==> src/rtl/hdlc_rx_frame_chk_pkg.sv <==
// hdlc_pkg: shared constants, FSM encoding and helpers for the HDLC receive frame checker.
package hdlc_pkg;
  localparam logic [15:0] FCS_INIT = 16'hFFFF;
  localparam logic [15:0] FCS_POLY_R = 16'h8408;
  localparam logic [15:0] FCS_GOOD = 16'hF0B8;
  localparam int DEF_ADDR_W = 9;
  localparam int DEF_MAX_LEN = 512;
  typedef enum logic [1:0] {IDLE, RECV, DISCARD, CHECK} rx_state_e;
  function automatic logic [15:0] sat_inc(input logic [15:0] v);
    return v + {15'd0, v != 16'hFFFF};
  endfunction
endpackage

==> src/rtl/hdlc_rx_frame_chk_crc.sv <==
// crc16_x25_byte: combinational CRC-16/X.25 update by one byte, LSB first.
module crc16_x25_byte
  import hdlc_pkg::*;
(
  input  logic [15:0] crc_in,
  input  logic [7:0]  data,
  output logic [15:0] crc_out
);
  logic [15:0] c;
  always_comb begin
    c = crc_in ^ {8'h00, data};
    for (int i = 0; i < 8; i++) c = c[0] ? (c >> 1) ^ FCS_POLY_R : c >> 1;
    crc_out = c;
  end
endmodule

==> config.mk <==
export PLATFORM = asap7
export DESIGN_NAME = crc16_x25_byte
export DESIGN_NICKNAME = d
export VERILOG_FILES = /design/src/rtl/hdlc_rx_frame_chk_pkg.sv /design/src/rtl/hdlc_rx_frame_chk_crc.sv
export SDC_FILE = /design/constraint.sdc
export NUM_CORES = 1
export LEC_CHECK = 0
export BUFFER_PORTS_ARGS = -buffer_cell BUFx2_ASAP7_75t_R
export CORE_AREA = 2.5 2.5 6.6 6.8
export CORNER = TC
export DETAILED_ROUTE_END_ITERATION = 12
export DIE_AREA = 0 0 9.1 9.3
export PLACE_DENSITY = 0.69
export SYNTH_ARGS = -nofsm -noshare
export SYNTH_HDL_FRONTEND = slang
export SYNTH_SLANG_ARGS = --single-unit
==> constraint.sdc <==
# times in ps, capacitances in fF
create_clock -name vclk -period 180
set_input_delay 18 -clock vclk [all_inputs]
set_output_delay 18 -clock vclk [all_outputs]
set_load 3 [all_outputs]
== After elaboration in Yosys (flattened, before gate mapping) ==
Cells that the tools add are included.

* Word-level logic and storage cells: 17
* Register bits: 0

* Bitwise operators: 9
* Multiplexer cells: 8

{| class="wikitable"
|+ Operators with widths
! cell !! count
|-
| 16-bit 2-to-1 mux || 8
|-
| 2-bit NOT with 3-bit output || 8
|-
| 16-bit by 8-bit XOR with 16-bit output || 1
|}

== Logic depth before layout (Yosys ltp) ==
Gate-level depths: netlist of run 1.

* Depth after elaboration: 17
* Gate-level depth with buffers: 3
* Depth with buffers taken out: 3

== Worst setup path before layout of run 1 ==
OpenSTA, ideal clock, no wires.

* Path type: input to output
* Start point: input crc_in[2]
* End point: output crc_out[2]
* Stages: 3
* Path slack: 20.9 ps
* Arrival time: 141.1 ps
* Cells stage by stage: XNOR2x2 -> XNOR2x2 -> XOR2x2

* Longest elaborated chain between the ends: 9

{| class="wikitable"
|+ Ends and longest elaborated chain
! item !! RTL line !! source
|-
| start, declared || hdlc_rx_frame_chk_crc.sv:5 || <nowiki>input logic [15:0] crc_in,</nowiki>
|-
| 16-bit by 8-bit XOR with 16-bit output || hdlc_rx_frame_chk_crc.sv:11 || <nowiki>c = crc_in ^ {8'h00, data};</nowiki>
|-
| 16-bit 2-to-1 mux (8 in series) || hdlc_rx_frame_chk_crc.sv:12 || <nowiki>for (int i = 0; i < 8; i++) c = c[0] ? (c >> 1) ^ FCS_POLY_R : c >> 1;</nowiki>
|-
| end, declared || hdlc_rx_frame_chk_crc.sv:7 || <nowiki>output logic [15:0] crc_out</nowiki>
|}

Every way passes these cells.

== Worst setup path in the final report of run 1 ==
* Start point: input data[5]
* End point: output crc_out[1]

* Longest elaborated chain between the ends: 10

{| class="wikitable"
|+ Ends and longest elaborated chain
! item !! RTL line !! source
|-
| start, declared || hdlc_rx_frame_chk_crc.sv:6 || <nowiki>input logic [7:0] data,</nowiki>
|-
| 16-bit by 8-bit XOR with 16-bit output (*) || hdlc_rx_frame_chk_crc.sv:11 ||
|-
| 16-bit 2-to-1 mux (*) || hdlc_rx_frame_chk_crc.sv:12 ||
|-
| 2-bit NOT with 3-bit output (no source line) || n/a ||
|-
| 16-bit 2-to-1 mux (*) (7 in series) || hdlc_rx_frame_chk_crc.sv:12 ||
|}

Mark *: on every way between the ends. The rest lies on a longest branch, timed or not.

==> results of run 1 <==
what timing repair did:
item,CTS,global route
setup buffers,0,0
resized for setup,10,7
pin swaps,6,10
setup endpoints to repair,4,4
routing by layer:
metal  up-vias  wire length (um)  GRT usage (%)
M7           -                 0              0
M6           0                 0              0
M5           0                24           1.77
M4          20                49           3.47
M3          44                53           3.47
M2         168                38           2.80
M1         156                 -              -
worst paths after layout:
check | start | endpoint | slack [ps] | cells after the start
max | data[5] | crc_out[1] | 2 | 5
min | crc_in[8] | crc_out[0] | 89 | 3
power by group through the flow:
stage	clock network, mW	registers, mW	logic, mW
finish	0	0	0.130
global route	0	0	0.136
CTS	0	0	0.131
detailed placement	0	0	0.120
global placement	0	0	0.119
floorplan	0	0	0.0734
cell families after synthesis:
| group | share of synthesized area (%) |
|---|---|
| buffers and inverters | 1.11 |
| xor gates and xnor gates | 98.9 |
worst max-delay path: stages:
cell     delay [ps]
BUFx2            16
XOR2x2           32
XNOR2x2          40
XOR2x2           36
BUFx6f           17
layout make-up:
cell class                 count  area (um^2)
fill                          97         7.83
inverter                       1       0.0437
multi-input combinational     24         3.91
tap                           30        0.875
timing repair buffer          44         3.75
cells in the final DEF, fill, tap and decap left out, drive strengths merged:
| master | n |
|---|---|
| INV | 1 |
| XNOR2 | 17 |
| BUF | 44 |
| XOR2 | 7 |
==> impl_metrics.env, run 1 <==
export IMPL_rows=15
export IMPL_crit_fanout=3
export IMPL_start_util_pct=24.1
export IMPL_grt_pass1_vias=447
export IMPL_nFlopsAndLatches=0
export IMPL_avgSynthCellArea_um2=0.158
export IMPL_layout_setup_ws_ps=1.58
export IMPL_yosysMostFrequentCell="XNOR2x2"
export IMPL_final_cells=99
export IMPL_syn_cell_area_um2=3.95
export IMPL_rsz0062_at_grt="true"
export IMPL_vias=388
export IMPL_p_total_mw=0.130
export IMPL_netlist_top_cells_area="XNOR2x2, XOR2x2, XNOR2x1"
export IMPL_min_period_ps=178
export IMPL_synth_area_leader_cell="XNOR2x2"
export IMPL_hold_path_class="input port to primary output"
export IMPL_setup_viol=0
export IMPL_fin_area_um2=8.57
export IMPL_ys_types=4
export IMPL_dp_cells=99
export IMPL_hold_viol_final=0
export IMPL_ant_nets=0
export IMPL_crit_type="input port to primary output"
export IMPL_leakagePower_nw=6.92
export IMPL_place_congestion=0.453
export IMPL_tns_ps=0
export IMPL_vias_per_cell=3.92
export IMPL_max_freq_ghz=5.60
export IMPL_crit_path_end_kind="primary output"
export IMPL_sequentialPowerShare_pct=0
export IMPL_p_per_area_mw_per_mm2=15100
export IMPL_nNetsFinal=95
export IMPL_core_um2=16.4
export IMPL_p_int_mw=0.0737
export IMPL_critPathLaunchType="input port"
export IMPL_drc_errors=0
export IMPL_pre_cts_ws_ps=-5.34
export IMPL_drt_iter0_markers=0
export IMPL_yosys_warnings=1
export IMPL_synthToLayoutAreaGrowth_pct=117
export IMPL_p_comb_share_pct=100.0
export IMPL_drtPass1Iterations=1
export IMPL_holdWs_ps=88.7
export IMPL_fp_dieW_um=9.10
export IMPL_ys_seq_area_share_pct=0
export IMPL_slew_headroom_pct=93.0
export IMPL_synthTopCellsByCount="XNOR2x2, XOR2x2, XNOR2x1"
export IMPL_clockBufferCount=0
export IMPL_timing_max_cap_violations=0
export IMPL_hold_buffers=0
export IMPL_switching_power_mw=0.0560
export IMPL_arrival_ps=160
export IMPL_numPortBuffers=40
export IMPL_clkPwrFrac_pct=0
export IMPL_ioPinCount=40
export IMPL_outcome="finished, final reports clean"
export IMPL_synthCells=25
export IMPL_grt_max_degree=4
export IMPL_grt_overflow_total=0
export IMPL_syn_nets=49
export IMPL_antenna_cells=0
export IMPL_worst_pin_slew_ps=22.4
export IMPL_routedWlPerCell_um=1.67
export IMPL_synth_top_area_share_pct=52.8
export IMPL_post_route_util_pct=52.3
export IMPL_cp_required_ps=162
export IMPL_dpl_cell_area_um2=8.09
export IMPL_track_usage_pct=2.24
export IMPL_place_hpwl_um=166
export IMPL_sw_frac_of_total_pct=43.2
export IMPL_routed_wl_um=165
export IMPL_drive_gt1_share_pct=92.8
export IMPL_die_area_um2=84.6
export IMPL_grt_pass1_wl_um=233
export IMPL_seq_area_um2=0
export IMPL_fin_crit_sh_pct=99.1
export IMPL_fp_dieH_um=9.30
export IMPL_maxSlewViolCount=0
export IMPL_ir_drop_v=0.00266
Note: power is estimated with default switching activity, not from simulation.
==> run 2, diff against run 1 <==
- CORE_AREA: 2.5 2.5 6.6 6.8 -> 1 1 5.1 5.3
- DIE_AREA: 0 0 9.1 9.3 -> 0 0 6.1 6.3
==> run 2 against run 1 <==
Effect of this change: sequential cell count is the same; largest cell class unchanged; die area shrank 55%; via count grew 0.26%; clock-buffer cell count is the same; final cell count is the same; total power shrank 0.48%; cell area grew 1.2%; routed wire length shrank 36%; highest routed layer unchanged; global-route usage grew 1.0 points.
==> impl_metrics.env, run 2 (synthesis gave the netlist of run 1 again) <==
export IMPL_final_cells=99
export IMPL_ir_drop_v=0.00385
export IMPL_final_common_cell="BUFx2"
export IMPL_drt_iter0_markers=0
export IMPL_wl_m3_um=44
export IMPL_hold_viol_final=0
export IMPL_ioPinCount=40
export IMPL_crit_buf_inv=2
export IMPL_leakagePower_nw=7.13
export IMPL_ant_nets=0
export IMPL_routedWlPerCell_um=1.07
export IMPL_die_area_um2=38.4
export IMPL_path_delay_family="XOR/XNOR gates"
export IMPL_critPathLaunchType="input port"
export IMPL_grt_pass1_vias=429
export IMPL_p_total_mw=0.129
export IMPL_fp_dieW_um=6.10
export IMPL_wl_m4_um=18
export IMPL_hold_buffers=0
export IMPL_start_util_pct=24.1
export IMPL_grt_pass1_wl_um=165
export IMPL_tns_ps=0
export IMPL_critPathSlowestCell="XNOR2x2"
export IMPL_post_route_util_pct=52.9
export IMPL_place_congestion=0.457
export IMPL_fin_area_um2=8.68
export IMPL_drive_gt1_share_pct=92.8
export IMPL_fp_dieH_um=6.30
export IMPL_crit_path_end_kind="primary output"
export IMPL_numPortBuffers=40
export IMPL_place_hpwl_um=104
export IMPL_outcome="finished, final reports clean"
export IMPL_dpl_cell_area_um2=8.09
export IMPL_max_freq_ghz=5.64
export IMPL_cp_required_ps=162
export IMPL_clockBufferCount=0
export IMPL_core_um2=16.4
export IMPL_dp_cells=99
export IMPL_timing_max_cap_violations=0
export IMPL_min_period_ps=177
export IMPL_crit_fanout=3
export IMPL_fin_crit_sh_pct=98.4
export IMPL_cp_common_cell="XNOR2x2"
export IMPL_track_usage_pct=3.25
export IMPL_layout_setup_ws_ps=2.80
export IMPL_vias=389
export IMPL_synthToLayoutAreaGrowth_pct=120
export IMPL_worst_pin_slew_ps=22.8
export IMPL_cp_cell_sequence="BUFx6f > XNOR2x2 > XNOR2x2 > XNOR2x2 > BUFx6f"
export IMPL_vias_per_cell=3.93
export IMPL_grt_overflow_total=0
export IMPL_m2_length_um=28
export IMPL_arrival_ps=159
export IMPL_drtPass1Iterations=1
export IMPL_nNetsFinal=95
export IMPL_slowest_delay_ps=38
export IMPL_p_per_area_mw_per_mm2=14900
export IMPL_slew_headroom_pct=92.9
export IMPL_drc_errors=0
export IMPL_crit_type="input port to primary output"
export IMPL_holdWs_ps=88.2
export IMPL_nFlopsAndLatches=0
export IMPL_routed_wl_um=106
export IMPL_seq_area_um2=0
export IMPL_setup_viol=0
export IMPL_pre_cts_ws_ps=-3.96
export IMPL_rsz0062_at_grt="true"
export IMPL_maxSlewViolCount=0
export IMPL_rows=15
export IMPL_num_fill_cells=86
export IMPL_hold_path_class="input port to primary output"
export IMPL_final_cell_mix="BUFx2, XNOR2x2, BUFx3"
export IMPL_antenna_cells=0
export IMPL_multi_input_area_um2=3.91
export IMPL_grt_max_degree=4
==> run 2: cell count changes in the layout (fill, tap and decap cells not counted) <==
cell / change
BUFx2: -5
BUFx3: +4
BUFx4f: +1
==> run 2: per-layer routing <==
layer	vias up	track usage [%]	part of all wire (%)
M1	156	-	-
M2	173	5.00	26
M3	40	6.35	42
M4	20	2.18	17
M5	0	2.50	14
M6	0	0	0
M7	-	0	0
==> run 2: worst min-delay path, delay by kind of cell <==
family	cells	cell delay (ps)
xor+xnor	1	22
buf+inv	2	30
==> run 2: area by class of cell <==
| type | count | share of cell area, % |
|---|---|---|
| Inverter | 1 | 0.504 |
| Tap cell | 30 | 10.1 |
| Multi-Input combinational cell | 24 | 45.0 |
| Timing Repair Buffer | 44 | 44.4 |
==> run 2: what timing repair did <==
action | CTS | global route
setup buffers | 0 | 0
pin swaps | 5 | 11
endpoints found under the setup margin | 4 | 4
gates resized for setup | 10 | 13
==> run 2: where the power goes <==
| part | total [mW] | switching (mW) | leakage [nW] | internal [mW] |
|---|---|---|---|---|
| clock network | 0 | 0 | 0 | 0 |
| registers | 0 | 0 | 0 | 0 |
| logic | 0.129 | 0.0546 | 7.13 | 0.0744 |
| total | 0.129 | 0.0546 | 7.13 | 0.0744 |
==> run 2: final timing paths <==
| path | from | end | slack (ps) | depth (start not counted) |
|---|---|---|---|---|
| max | data[0] | crc_out[0] | 3 | 5 |
| min | crc_in[15] | crc_out[7] | 88 | 3 |
==> run 3, diff against run 2 <==
- ABC_AREA: default -> 1
- PLACE_DENSITY: 0.69 -> 0.68
- RECOVER_POWER: default -> 50
==> run 3 against run 2 <==
Effect of this change: sequential share of layout area unchanged; global-route usage about the same; sequential cell count unchanged; critical path type unchanged.
==> impl_metrics.env, run 3 <==
export IMPL_outcome="finished, final reports clean"
export IMPL_min_period_ps=177
export IMPL_sequentialPowerShare_pct=0
export IMPL_p_per_area_mw_per_mm2=14500
export IMPL_ioPinCount=40
export IMPL_holdWs_ps=91.2
export IMPL_die_area_um2=38.4
export IMPL_grt_max_degree=4
export IMPL_core_um2=16.4
export IMPL_rsz0062_at_grt="false"
export IMPL_place_congestion=0.496
export IMPL_final_cell_mix="BUFx2, XOR2x2, BUFx3"
export IMPL_num_fill_cells=106
export IMPL_critPathLaunchType="input port"
export IMPL_dpl_cell_area_um2=8.02
export IMPL_synthToLayoutAreaGrowth_pct=107
export IMPL_crit_path_end_kind="primary output"
export IMPL_drive_gt1_share_pct=97.1
export IMPL_clkPwrFrac_pct=0
export IMPL_nFlopsAndLatches=0
export IMPL_vias_per_cell=4.00
export IMPL_fp_dieH_um=6.30
export IMPL_dp_cells=98
export IMPL_track_usage_pct=3.27
export IMPL_ant_nets=0
export IMPL_hold_path_class="input port to primary output"
export IMPL_tns_ps=0
export IMPL_p_int_mw=0.0649
export IMPL_vias=392
export IMPL_grt_pass1_wl_um=169
export IMPL_ys_types=2
export IMPL_cts_setup_buffers=0
export IMPL_leakagePower_nw=6.00
export IMPL_grt_pass1_vias=462
export IMPL_netlist_top_cells_area="XOR2x2, XOR2x1"
export IMPL_drtPass1Iterations=1
export IMPL_syn_cell_area_um2=3.88
export IMPL_synthTopCellsByCount="XOR2x2, XOR2x1"
export IMPL_grt_overflow_total=0
export IMPL_endpoint="crc_out[7]"
export IMPL_p_comb_share_pct=100.0
export IMPL_switching_power_mw=0.0513
export IMPL_arrival_ps=159
export IMPL_yosysMostFrequentCell="XOR2x2"
export IMPL_syn_nets=48
export IMPL_cp_required_ps=162
export IMPL_crit_start="data[0]"
export IMPL_slew_headroom_pct=92.6
export IMPL_crit_type="input port to primary output"
export IMPL_timing_max_cap_violations=0
export IMPL_numPortBuffers=40
export IMPL_ys_seq_area_share_pct=0
export IMPL_avgSynthCellArea_um2=0.162
export IMPL_start_util_pct=23.6
export IMPL_clockBufferCount=0
export IMPL_synthCells=24
export IMPL_rows=15
export IMPL_sw_frac_of_total_pct=44.1
export IMPL_fp_dieW_um=6.10
export IMPL_maxSlewViolCount=0
export IMPL_hold_viol_final=0
export IMPL_crit_fanout=3
export IMPL_nNetsFinal=94
export IMPL_synth_area_leader_cell="XOR2x2"
export IMPL_drc_errors=0
export IMPL_drt_iter0_markers=0
export IMPL_fin_crit_sh_pct=98.5
export IMPL_antenna_cells=0
export IMPL_setup_viol=0
export IMPL_final_common_cell="BUFx2"
export IMPL_max_freq_ghz=5.64
export IMPL_yosys_warnings=1
export IMPL_fin_area_um2=8.02
export IMPL_worst_pin_slew_ps=23.5
export IMPL_ir_drop_v=0.00346
export IMPL_p_total_mw=0.116
export IMPL_routedWlPerCell_um=1.05
export IMPL_routed_wl_um=103
export IMPL_final_cells=98
export IMPL_synth_top_area_share_pct=91.0
export IMPL_seq_area_um2=0
==> run 3: cell types whose count changed in the layout (fill, tap and decap cells not counted), sizes merged <==
cell,change
INV,-1
XNOR2,-17
XOR2,+17
==> run 3: cell type report <==
class                      count  area [um^2]  share of cell area [%]
multi-input combinational     24         3.88                    48.4
timing repair buffer          44         3.27                    40.7
tap                           30        0.875                    10.9
==> run 3: worst min-delay path by stage <==
stage                    start          to  slack, ps  cells past startpoint
floorplan            crc_in[8]  crc_out[0]         62                      1
global placement    crc_in[12]  crc_out[4]         94                      3
detailed placement  crc_in[10]  crc_out[2]         94                      3
CTS                 crc_in[10]  crc_out[2]         94                      3
global route         crc_in[8]  crc_out[0]         93                      3
finish               crc_in[8]  crc_out[0]         91                      3
==> run 3: critical path, cell delays in order <==
cell and delay (ps):
BUFx2 16, XOR2x2 36, XOR2x2 32, XOR2x2 34, BUFx2 22
==> run 3: power groups by stage <==
stage | Clock, mW | Combinational, mW | Sequential, mW
3_5_place_dp | 0 | 0.117 | 0
6_report | 0 | 0.116 | 0
2_1_floorplan | 0 | 0.0734 | 0
4_1_cts | 0 | 0.117 | 0
3_3_place_gp | 0 | 0.117 | 0
5_1_grt | 0 | 0.121 | 0
==> run 3: metal layers <==
metal | global-route usage (%) | routed length [um] | up-vias
M1 | - | - | 158
M2 | 4.69 | 25 | 173
M3 | 5.94 | 38 | 44
M4 | 3.67 | 27 | 17
M5 | 2.07 | 12 | 0
M6 | 0 | 0 | 0
M7 | 0 | 0 | -
==> run 3: what timing repair did <==
action	CTS	global route
hold buffers	0	0
endpoints found under the setup margin	0	1
gates resized for setup	0	1
==> run 3: stage by stage <==
stage | setup WS, ps | util, %
finish | 2.62 | 48.9
floorplan | 28.3 | -
CTS | 2.32 | 48.9
global placement | 3.92 | 48.9
global route | 0.0892 | 48.9
detailed placement | 2.25 | 48.9
==> run 3: cell families (layout without fill, tap and decap cells) <==
group	Yosys count	in the layout	synth area share, %
xor gates and xnor gates	24	24	100
buffers and inverters	0	44	0
